File: config.mk
export PLATFORM = ihp-sg13g2
export DESIGN_NAME = present_sbox_layer
export DESIGN_NICKNAME = d
export VERILOG_FILES = /design/src/rtl/present_sbox_layer.sv
export SDC_FILE = /design/constraint.sdc
export NUM_CORES = 1
export LEC_CHECK = 0
export BUFFER_PORTS_ARGS = -buffer_cell sg13g2_buf_1
export CORE_MARGIN = 20
export CORE_UTILIZATION = 25
export CTS_CLUSTER_SIZE = 5
export DETAILED_ROUTE_END_ITERATION = 6
export PLACE_DENSITY = 0.46
export SETUP_SLACK_MARGIN = 0.05
export SYNTH_ARGS = -nofsm -noshare
export SYNTH_HDL_FRONTEND = slang
export SYNTH_SLANG_ARGS = --single-unit
File: constraint.sdc
create_clock -name clk_i -period 3.2 [get_ports clk_i]
set_input_delay 0 -clock clk_i [delete_from_list [all_inputs] [get_ports clk_i]]
set_output_delay 0 -clock clk_i [all_outputs]
set_load 0.02 [all_outputs]
File: src/rtl/present_sbox_layer.sv
// Multi-cycle PRESENT substitution layer: applies the forward or inverse 4-bit
// S-box to every nibble of the state, LANES nibbles per clock, behind valid/ready.
module present_sbox_layer #(
  parameter int STATE_W = 64,
  parameter int LANES   = 4
) (
  input  logic               clk_i,
  input  logic               rst_n_i,
  input  logic               valid_i,
  output logic               ready_o,
  input  logic               inv_i,
  input  logic [STATE_W-1:0] data_i,
  output logic               valid_o,
  input  logic               ready_i,
  output logic [STATE_W-1:0] data_o
);

  localparam int NIBS  = STATE_W / 4;
  localparam int BEATS = STATE_W / (4 * LANES);
  localparam int CNT_W = (BEATS > 1) ? $clog2(BEATS) : 1;
  localparam logic [CNT_W-1:0] LAST_BEAT = CNT_W'(BEATS - 1);

  // Tables packed with nibble 0 in bits 3:0.
  localparam logic [63:0] FWD_TBL = 64'h21748FE3DA09B65C;
  localparam logic [63:0] INV_TBL = 64'hA970364BD21C8FE5;

  if (LANES < 1 || (STATE_W % (4 * LANES)) != 0) begin : g_bad_params
    $error("present_sbox_layer: STATE_W must be a multiple of 4*LANES");
  end

  typedef enum logic [1:0] {IDLE, BUSY, DONE} state_t;

  state_t             state, state_nx;
  logic [STATE_W-1:0] st, st_sub;
  logic               mode;
  logic [CNT_W-1:0]   cnt;

  function automatic logic [3:0] sbox(input logic [3:0] x, input logic inv);
    logic [63:0] tbl;
    tbl = inv ? INV_TBL : FWD_TBL;
    return tbl[{x, 2'b00} +: 4];
  endfunction

  // Each nibble belongs to a fixed beat, so the lane muxing reduces to a
  // per-nibble compare against the beat counter.
  always_comb begin
    st_sub = st;
    for (int n = 0; n < NIBS; n++) begin
      if (cnt == CNT_W'(n / LANES)) st_sub[n*4 +: 4] = sbox(st[n*4 +: 4], mode);
    end
  end

  // NOTE: every output of this block is given a default first, so no path
  // through the case leaves a signal unassigned and no latch is inferred.
  always_comb begin
    state_nx = state;
    ready_o  = 1'b0;
    valid_o  = 1'b0;
    unique case (state)
      IDLE: begin
        ready_o = 1'b1;
        if (valid_i) state_nx = BUSY;
      end
      BUSY: if (cnt == LAST_BEAT) state_nx = DONE;
      DONE: begin
        valid_o = 1'b1;
        if (ready_i) state_nx = IDLE;
      end
      default: state_nx = IDLE;
    endcase
  end

  // NOTE: state is updated with non-blocking assignments so every register
  // samples the pre-edge values regardless of statement order.
  always_ff @(posedge clk_i) begin
    if (!rst_n_i) begin
      state <= IDLE;
      st    <= '0;
      mode  <= 1'b0;
      cnt   <= '0;
    end else begin
      state <= state_nx;
      unique case (state)
        IDLE: if (valid_i) begin
          st   <= data_i;
          mode <= inv_i;
          cnt  <= '0;
        end
        BUSY: begin
          st  <= st_sub;
          cnt <= cnt + CNT_W'(1);
        end
        default: ;
      endcase
    end
  end

  assign data_o = st;

endmodule

After elaboration in Yosys (flattened, before gate mapping)

Index checks and enable logic that the tools add are counted.

Input bits: 69
Output and inout port bits: 66
Register bits after elaboration: 69

Shift operators: 16
Equal/unequal tests: 11
Mux-type cells: 27
Reductions and logical operators: 10
Add/sub/neg operators: 1

Operator list:

| cell                | count |
|---|---|
| $shiftx 64x7->4     | 16 |
| $mux 64             | 2 |
| $pmux 64 s2         | 1 |
| $mux 4              | 16 |
| $reduce_and 3->1    | 5 |
| $ne 2x2->1 const B  | 6 |
| $mux 2              | 4 |
| $eq 2x2->1 const B  | 3 |
| $pmux 2 s3          | 1 |
| $eq 2x1->1 const B  | 2 |
| $logic_not 2->1     | 2 |
| $pmux 2 s2          | 1 |
| $reduce_and 2->1    | 2 |
| $add 2x1->2 const B | 1 |
| $mux 1              | 2 |
| $reduce_bool 2->1   | 1 |

Logic depth before layout (Yosys ltp)

Gate-level depths: netlist of the first run.

Depth in word-level cells: 4
Depth in mapped cells: 9
Depth with buffers taken out: 5

Least setup slack after synthesis of the first run

OpenSTA, ideal clock, no wires.

Path type: register to register
Start point: register st[56] (netlist: data_o[56])
End point: register st[59] (netlist: data_o[59])
Path slack: 2.129 ns
Path buffers: 2
Library setup time: 0.139 ns
Data arrival time: 0.932 ns
Data required time: 3.061 ns
Clock period less this slack: 1.071 ns
Cell stages (with the launch flop): 7
Cells stage by stage: dfrbpq_1 buf_1 buf_2 mux2_1 a221oi_1 a22oi_1 nor4_1

Word-level cells in the longest chain between the ends: 3

Ends and longest elaborated chain:

| element                | line | source |
|---|---|---|
| from (decl)            | 34   | `logic [STATE_W-1:0] st, st_sub;` |
| from (signal assigned) | 85   | `st <= data_i;` |
| from (signal assigned) | 90   | `st <= st_sub;` |
| $shiftx 64x7->4        | 41   | `return tbl[{x, 2'b00} +: 4];` |
| $mux 4                 | 49   | `if (cnt == CNT_W'(n / LANES)) st_sub[n*4 +: 4] = sbox(st[n*4 +: 4], mode);` |
| $pmux 64 s2            | 83   | `unique case (state)` |

Every way passes these cells. The select of a mux whose other input is x is not followed.
A chain may end at the register's enable or synchronous reset.

Final worst setup path of the first run

Start point: register state[1]
End point: register st[56] (netlist: data_o[56])

Word-level cells in the longest chain between the ends: 3
Elaborated cells between the ends (all ways): 7
Classes of those cells: eq/ne: 3; mux: 1; reduce/logical: 3

Ends and longest elaborated chain:

| element                                                   | line | source |
|---|---|---|
| from (decl)                                               | 33   | `state_t state, state_nx;` |
| from (signal assigned)                                    | 82   | `state <= state_nx;` |
| $eq 2x1->1 or $logic_not 2->1 (tied branches)             | 83   |  |
| $ne 2x2->1 (no line) or $reduce_bool 2->1 (tied branches) | --   |  |
| $reduce_and 3->1 (no line)                                | --   |  |

Several ways; a longest one is shown, not always the timed one.

==> impl_metrics.tcl, run 1 <==
set metrics [dict create \
    fp.coreArea_sq_um 57600 \
    synth-seq-cells 69 \
    cts_setup_buffers 0 \
    ff_latch_area_sq_um 3380 \
    htree_levels 4 \
    start_kind "flip-flop" \
    fin_setup_tns_ps 0 \
    cts_tree "done" \
    diodes 0 \
    tap_cells 0 \
    cpPeakStageDelay_ps 380 \
    status "finished with violations" \
    setup.worst_path.end_class "flip-flop" \
    num_rows 63 \
    cts-hold-fix-buffers 60 \
    min_to "data_o[2]" \
    syn_area_sq_um 14700 \
    drt_iter0_drc 481 \
    synth_cells 1236 \
    r2r_slack_ps 1430 \
    yosysUniqueCellTypes 36 \
    worst-r2r-cell-count 9 \
    drive_gt1_frac 0.0188 \
    ant_nets 0 \
    rsz0062_at_grt "false" \
    hold_start "data_i[2]" \
    dieWidth_um 282 \
    period_share 0.552 \
    final_common_cell "buf_1" \
    required_ps 3380 \
    cts_root_buf "buf_8" \
    crit_top_cell "buf_1" \
    io_pins 135 \
    place.gp.congestion 0.508 \
    initial_utilization 0.255 \
    overflow 0 \
    multi_input_area_sq_um 9550 \
    worstReg2RegEnd "data_o[56]" \
    grt_max_degree 17 \
    ys_warn_count 1 \
    viasPerCell 6.11 \
    post_drt_wl_per_cell_um 27.0 \
    worstHoldPathType "in2reg" \
    cts_made_buffers 17 \
    final_nets 1605 \
    grt_pass1_vias 9507 \
    fmax_ghz 0.566 \
    die_h_um 282 \
    p_per_area_nw_per_um2 191 \
    dr_wl_metal3_um 19100 \
    antenna_found_initial 0 \
    ys_seq_area_frac 0.230 \
    synth_flop_cell "dfrbpq_1" \
    metal2_length_um 21800 \
    ctsResizeCount 0 \
    hold_violations 0 \
    maxCapViolations 0 \
    io_buffers 134 \
    grt_pass1_wl_um 64500 \
    clock_sinks 69 \
    fin_skew_ps 3.09 \
    hold_depth 4 \
    fillers 4070 \
    fin_hold_ws_ps 29.9 \
    avgSynthCellArea_sq_um 11.9 \
    worst_path_max_delay_cell "dlygate4sd3_1" \
    arrival_ps 1950 \
    wl_metal4_um 837 \
    cellLeakagePower_uw 2.54 \
    final_cell_mix "310 x buf_1, 158 x o21ai_1, 127 x a21oi_1, 87 x nor2_1, 74 x nor2b_1" \
    cp_cell_sequence "buf_1 > nor2b_2 > buf_1 > buf_1 > nand3_1 > nand2_1 > or2_1 > o21ai_1 > dlygate4sd3_1" \
    clock_path_buffers 2 \
    vias 9443 \
    syn_to_final_growth_pct 20.6 \
    ir_drop_uv 5230 \
    violations "max-fanout violations" \
    track_usage 0.0682 \
    drc 0 \
    clk_latency_ps 300 \
    drv_fanout 1 \
    max_slew_margin 0.837 \
    slew_viol_final 0 \
    r2r-start "state[1]" \
    setup_viol 0 \
    drt_wl_total_um 41700 \
    hpwl_um 32700 \
    worstSetupPathType "reg2reg" \
    fp.dieArea_sq_um 79600 \
    crit_fanout 8 \
    fin_crit_ps 1770 \
    tightest_slew_ps 408 \
    path_clk_slew_ps 30 \
    dr.pass1.iters 4 \
]
[cells in the mapped netlist (11+ instances only)]
cell,instances,area (sq um)
dfrbpq_1,69,3380
buf_1,77,559
nor4_1,16,174
or2_1,33,299
a221oi_1,62,900
buf_8,13,307
nand4_1,20,218
nor2b_1,74,671
nor2_1,87,631
inv_1,37,201
a22oi_1,34,369
a21o_1,25,318
xor2_1,12,174
nand3_1,53,481
and2_1,21,191
xnor2_1,11,160
buf_2,60,544
nor3_1,41,372
a21oi_1,127,1150
nand3b_1,19,241
o21ai_1,158,1430
nand2_1,63,457
nand2b_1,69,626
mux2_1,17,308
[final cells by class]
class                           instances  area share
Clock buffer                           17      0.0424
Clock inverter                         11     0.00339
Inverter                               38      0.0118
Multi-Input combinational cell        970       0.540
Sequential cell                        69       0.191
Tie cell                               69      0.0283
Timing Repair Buffer                  371       0.183
[state kept, by name, summed over array words and instances, names as in the netlist]
register and count:
cnt 2, mode 1, state 2, data_o 64
[layer usage]
metal   vias to the layer above  global-route usage  part of all wire
Metal4                        0             0.00102             0.020
Metal1                     4962                   -                 -
Metal5                        -                   0                 0
Metal2                     4320               0.166              0.52
Metal3                      161               0.112              0.46
[worst max-delay path by stage]
stage	cells past startpoint	end	slack [ps]	from
after floorplan	6	data_o[59]	2130	data_o[56]
after global placement	8	data_o[0]	1550	state[1]
after detailed placement	8	data_o[0]	1500	state[1]
after CTS	9	data_o[56]	1430	state[1]
after global routing	9	data_o[56]	1270	state[1]
final	9	data_o[56]	1430	state[1]
[per-stage QoR]
| stage | setup WS [ps] | instance area (sq um) | total power [uW] | util | std cells |
|---|---|---|---|---|---|
| floorplan | 2130 | 15200 | 2010 | - | 1304 |
| global placement | 1550 | 15900 | 2230 | 0.276 | 1457 |
| detailed placement | 1500 | 15900 | 2230 | 0.276 | 1457 |
| CTS | 1430 | 17700 | 3420 | 0.307 | 1545 |
| global route | 1270 | 17700 | 3570 | 0.307 | 1545 |
| finish | 1430 | 17700 | 3390 | 0.307 | 1545 |
[power by group]
part / total (uW) / internal, uW / switching (uW)
Clock: 1120 / 758 / 359
Combinational: 935 / 388 / 547
Sequential: 1330 / 1260 / 68.8
Total: 3390 / 2410 / 975
[worst max-delay path, delay by kind of cell (launching register included)]
family	cells	cell delay, ps
buffers and inverters	4	980
DFF	1	190
and+or+nand+nor	4	440
AOI/OAI and AO/OA	1	50
[logic make-up (layout without fill, tap and decap cells)]
logic type | after synthesis | after routing | synth area share
AO/OA/AOI/OAI | 409 | 409 | 0.287
XOR/XNOR | 23 | 23 | 0.0228
buffers and inverters | 196 | 437 | 0.118
flip-flops | 69 | 69 | 0.230
multiplexers | 17 | 17 | 0.0210
other | 1 | 69 | 0.000495
AND/OR/NAND/NOR | 521 | 521 | 0.320
Power figures use the tool's default switching activity.
==> run 2: changes to the inputs <==
--- a/config.mk
+++ b/config.mk
@@ -5,12 +5,13 @@
 export SDC_FILE = /design/constraint.sdc
 export NUM_CORES = 1
 export LEC_CHECK = 0
+export ABC_AREA = 1
 export BUFFER_PORTS_ARGS = -buffer_cell sg13g2_buf_1
 export CORE_MARGIN = 20
 export CORE_UTILIZATION = 25
 export CTS_CLUSTER_SIZE = 5
 export DETAILED_ROUTE_END_ITERATION = 6
-export PLACE_DENSITY = 0.46
+export PLACE_DENSITY = 0.47
 export SETUP_SLACK_MARGIN = 0.05
 export SYNTH_ARGS = -nofsm -noshare
 export SYNTH_HDL_FRONTEND = slang
==> constraint.sdc (replaced) <==
create_clock -name clk_i -period 1.75 [get_ports clk_i]
set_input_delay 0 -clock clk_i [delete_from_list [all_inputs] [get_ports clk_i]]
set_output_delay 0 -clock clk_i [all_outputs]
set_load 0.02 [all_outputs]
==> run 2 against run 1 <==
Net effect: the flow still finishes with violations (max-fanout violations); clock power up 84%; synthesized area down 13%; count of clock-buffer cells in the layout is the same; largest cell class unchanged.
==> impl_metrics.tcl, run 2 <==
set metrics [dict create \
    status "finished with violations" \
    violations "max-fanout violations" \
    grt_max_degree 17 \
    worstReg2RegEnd "data_o[36]" \
    fp.coreArea_sq_um 50300 \
    required_ps 1940 \
    synth_commonest_cells "210 x a21oi_1, 182 x nand2_1, 170 x o21ai_1, 112 x inv_1, 84 x nor2_1" \
    synth_most_common_cell "a21oi_1" \
    drt_wl_total_um 34900 \
    setup.worst_path.end_class "flip-flop" \
    start_kind "flip-flop" \
    tightest_slew_ps 292 \
    crit_fanout 8 \
    hold_start "data_i[41]" \
    place.gp.congestion 0.507 \
    drt_iter0_drc 368 \
    diodes 0 \
    yosysTopAreaCell "dfrbpq_1" \
    final_nets 1506 \
    synth_cells 1137 \
    ir_drop_uv 5530 \
    final_common_cell "buf_1" \
    viasPerCell 5.66 \
    metal2_length_um 18100 \
    p_per_area_nw_per_um2 394 \
    worst_path_max_delay_cell "dfrbpq_1" \
    drive_gt1_frac 0.0360 \
    cpPeakStageDelay_ps 360 \
    synth_area_leaders "dfrbpq_1 26%, a21oi_1 15%, o21ai_1 12%" \
    cp_cell_sequence "inv_16 > nor2_2 > buf_1 > buf_1 > buf_2 > nand4_1 > nor2b_2 > o21ai_1 > a21oi_2" \
    ys_seq_area_frac 0.265 \
    die_h_um 266 \
    synth_flop_cell "dfrbpq_1" \
    synth-seq-cells 69 \
    ys_warn_count 1 \
    min_to "data_o[41]" \
    cellLeakagePower_uw 2.21 \
    initial_utilization 0.254 \
    cts_tree "done" \
    synth_top_area_frac 0.265 \
    crit_top_cell "buf_1" \
    arrival_ps 1690 \
    io_pins 135 \
    setup_viol 0 \
    grt_pass1_wl_um 53800 \
    fmax_ghz 0.665 \
    track_usage 0.0654 \
    synthMuxAreaShare 0 \
    dieWidth_um 266 \
    synth_simple_gate_area_frac 0.272 \
    worst-r2r-cell-count 9 \
    tap_cells 0 \
    fin_setup_tns_ps 0 \
    synth_comb_area_leader "compound AO/OA/AOI/OAI gates" \
    syn_area_sq_um 12800 \
    wl_metal4_um 717 \
    fin_skew_ps 8.68 \
    worstSetupPathType "reg2reg" \
    synth_compound_area_frac 0.289 \
    grt_pass1_vias 8232 \
    ant_nets 0 \
    syn_to_final_growth_pct 24.0 \
    vias 8182 \
    r2r-start "state[0]" \
    cts_root_buf "buf_8" \
    drv_fanout 1 \
    fin_hold_ws_ps 19.8 \
    final_cell_mix "228 x buf_1, 210 x a21oi_1, 182 x nand2_1, 170 x o21ai_1, 123 x inv_1" \
    clk_latency_ps 310 \
    hpwl_um 27500 \
    cts_made_buffers 17 \
    largest_register_ffs 64 \
    worstHoldPathType "in2reg" \
    synth_xor_area_frac 0.0318 \
    path_clk_slew_ps 30 \
    maxCapViolations 0 \
    dr.pass1.iters 4 \
    max_slew_margin 0.884 \
    fin_crit_ps 1500 \
    clock_sinks 69 \
    post_drt_wl_per_cell_um 24.2 \
    num_rows 59 \
    r2r_slack_ps 250 \
    rsz0062_at_grt "false" \
    slew_viol_final 0 \
    drc 0 \
    overflow 0 \
    hold_violations 0 \
    clock_path_buffers 2 \
    htree_levels 4 \
    ctsResizeCount 0 \
    antenna_found_initial 0 \
    period_share 0.859 \
    fp.dieArea_sq_um 70700 \
    dr_wl_metal3_um 16100 \
    fillers 3525 \
    avgSynthCellArea_sq_um 11.2 \
    hold_depth 3 \
    yosysUniqueCellTypes 34 \
    io_buffers 134 \
]
-- run 2: cell families (layout without fill, tap and decap cells) --
group,count (synthesis),after routing
xor+xnor,28,28
compound gates,399,399
other cells,1,69
buf+inv,214,455
flops,69,69
simple gates,426,426
-- run 2: cell type report --
cell class | count | area (sq um) | area share
clock buffer | 17 | 749 | 0.0474
clock inverter | 11 | 59.9 | 0.00378
inverter | 121 | 724 | 0.0457
multi-input combinational | 853 | 7570 | 0.478
sequential | 69 | 3380 | 0.214
tie | 69 | 501 | 0.0316
timing repair buffer | 306 | 2840 | 0.180
-- run 2: critical path, delay by kind of cell (launching register included) --
family / cells / cell delay (ps)
buf+inv: 4 / 550
flops: 1 / 360
compound gates: 2 / 150
simple gates: 3 / 330
-- run 2: repair_timing --
action	CTS	global route
hold endpoints to repair	64	1
hold buffers	65	1
setup endpoints to repair	0	0
setup buffers	0	0
-- run 2: metrics by stage --
| step | area (sq um) | std cells | setup WS (ps) | util | total power [uW] |
|---|---|---|---|---|---|
| 3_3_place_gp | 13900 | 1352 | 243 | 0.277 | 4110 |
| 5_1_grt | 15800 | 1446 | 81.8 | 0.315 | 6620 |
| 4_1_cts | 15800 | 1445 | 248 | 0.314 | 6300 |
| 3_5_place_dp | 13900 | 1352 | 233 | 0.277 | 4100 |
| 6_report | 15800 | 1446 | 246 | 0.315 | 6240 |
| 2_1_floorplan | 13300 | 1205 | 660 | - | 3710 |
-- run 2: worst max path at each step --
stage	start	end	cells after the start	slack (ps)
2_1_floorplan	state[0]	data_o[36]	12	660
5_1_grt	state[0]	data_o[36]	9	80
3_3_place_gp	state[0]	data_o[36]	9	240
4_1_cts	state[0]	data_o[36]	9	250
6_report	state[0]	data_o[36]	9	250
3_5_place_dp	state[0]	data_o[36]	9	230
-- run 2: report_power, final --
| group | switching (uW) | total, uW | internal (uW) |
|---|---|---|---|
| clock network | 674 | 2060 | 1390 |
| logic | 1050 | 1680 | 629 |
| registers | 151 | 2490 | 2340 |
-- run 2: per-layer routing --
metal | up-vias | share of wire | GRT usage
Metal5 | - | 0.000086 | 0
Metal4 | 2 | 0.021 | 0
Metal3 | 134 | 0.46 | 0.110
Metal2 | 3664 | 0.52 | 0.156
Metal1 | 4382 | - | -
==> run 3: changes to the inputs <==
--- a/config.mk
+++ b/config.mk
@@ -9,6 +9,7 @@
 export BUFFER_PORTS_ARGS = -buffer_cell sg13g2_buf_1
 export CORE_MARGIN = 20
 export CORE_UTILIZATION = 25
+export CTS_BUF_LIST = sg13g2_buf_4
 export CTS_CLUSTER_SIZE = 5
 export DETAILED_ROUTE_END_ITERATION = 6
 export PLACE_DENSITY = 0.47
==> run 3 against run 2 <==
Net effect: the run still ends with max-fanout violations unresolved; global-route usage barely moved; critical path depth stayed put; setup slack worse by 9.5 ps; final cell count about the same; first-iteration DRC count grew 26%; maximum frequency fell by 0.63%; design area is 3.1% lower; hold slack improved by 19 ps; sequential cell count stayed put; register-to-register slack about the same; clock skew grew 13 ps; largest cell class unchanged.
==> impl_metrics.tcl, run 3 (synthesized netlist as in run 2, its figures left out) <==
set metrics [dict create \
    status "finished with violations" \
    violations "max-fanout violations" \
    cts_made_buffers 17 \
    max_slew_margin 0.885 \
    drt_wl_total_um 35100 \
    tightest_slew_ps 288 \
    cts_tree "done" \
    diodes 0 \
    syn_to_final_growth_pct 20.2 \
    fp.coreArea_sq_um 50300 \
    ff_latch_area_sq_um 3380 \
    grt_pass1_vias 8255 \
    ctsResizeCount 0 \
    vias 8187 \
    rsz0062_at_grt "false" \
    initial_utilization 0.254 \
    arrival_ps 1710 \
    clk_latency_ps 320 \
    fillers 3568 \
    slew_viol_final 0 \
    antenna_found_initial 0 \
    io_pins 135 \
    fin_crit_ps 1510 \
    cts_root_buf "buf_4" \
    worstSetupPathType "reg2reg" \
    grt_max_degree 17 \
    drt_iter0_drc 465 \
    ant_nets 0 \
    viasPerCell 5.66 \
    io_buffers 134 \
    setup.worst_path.end_class "flip-flop" \
    dpl_cell_area_sq_um 13900 \
    drv_fanout 1 \
    overflow 0 \
    hpwl_um 27500 \
    setup_viol 0 \
    largest_register_ffs 64 \
    path_clk_slew_ps 50 \
    place.gp.congestion 0.507 \
    fin_skew_ps 21.9 \
    cts_setup_buffers 0 \
    final_cell_mix "228 x buf_1, 210 x a21oi_1, 182 x nand2_1, 170 x o21ai_1, 123 x inv_1" \
    die_h_um 266 \
    hold_violations 0 \
    num_rows 59 \
    drive_gt1_frac 0.0359 \
    final_nets 1507 \
    p_total_uw 5040 \
    final_common_cell "buf_1" \
    track_usage 0.0657 \
    dp_slack_ps 233 \
    post_drt_wl_per_cell_um 24.3 \
    period_share 0.865 \
    maxCapViolations 0 \
    drc 0 \
    multi_input_area_sq_um 7570 \
    start_kind "flip-flop" \
    cellLeakagePower_uw 2.22 \
    worstHoldPathType "in2reg" \
    crit_fanout 8 \
    required_ps 1940 \
    fin_area_sq_um 15300 \
    dr.pass1.iters 4 \
    ir_drop_uv 4510 \
    grt_pass1_wl_um 54000 \
    tap_cells 0 \
    htree_levels 4 \
    setup_slack_ps 237 \
    fp.dieArea_sq_um 70700 \
    cts-hold-fix-buffers 67 \
    clock_path_buffers 2 \
    clock_sinks 69 \
    p_per_area_nw_per_um2 328 \
    fmax_ghz 0.661 \
    fin_setup_tns_ps 0 \
    dieWidth_um 266 \
]
-- run 3: cell types whose count changed in the layout (fill, tap and decap cells not counted), sizes merged --
cell         delta
dlygate4sd3     +1
-- run 3: per-stage QoR --
| stage | util | hold slack [ps] | instances |
|---|---|---|---|
| after global placement | 0.277 | 212 | 1352 |
| after detailed placement | 0.277 | 213 | 1352 |
| after global routing | 0.305 | 39.8 | 1447 |
| after floorplan | - | 136 | 1205 |
| final | 0.305 | 39.0 | 1447 |
| after CTS | 0.305 | 25.4 | 1447 |
-- run 3: where the power goes --
| group | total [uW] | internal, uW | switching [uW] |
|---|---|---|---|
| sequential | 2480 | 2330 | 151 |
| combinational | 1680 | 630 | 1050 |
| clock | 873 | 374 | 497 |
| total | 5040 | 3330 | 1700 |
-- run 3: final timing paths --
check,slack [ps],end,cells past startpoint,start
max,240,data_o[36],9,state[0]
min reg2reg,330,data_o[45],2,data_o[45]
min,40,data_o[54],3,rst_n_i
max reg2reg,240,data_o[36],9,state[0]
-- run 3: critical path: stages (launching register included) --
cell,delay [ps]
dfrbpq_1,370
inv_16,60
nor2_2,130
buf_1,150
buf_1,190
buf_2,150
nand4_1,90
nor2b_2,110
o21ai_1,110
a21oi_2,40
-- run 3: area by class of cell --
class,count,area share
multi-input combinational,853,0.493
tie,69,0.0326
clock buffer,17,0.0161
timing repair buffer,307,0.186
sequential,69,0.220
inverter,121,0.0472
clock inverter,11,0.00390
-- run 3: routing by layer --
| layer | wire length [um] | GRT usage | vias up | part of all wire |
|---|---|---|---|---|
| Metal5 | 0 | 0 | - | 0 |
| Metal2 | 18000 | 0.157 | 3655 | 0.51 |
| Metal1 | - | - | 4380 | - |
| Metal4 | 905 | 0 | 0 | 0.026 |
| Metal3 | 16200 | 0.110 | 152 | 0.46 |
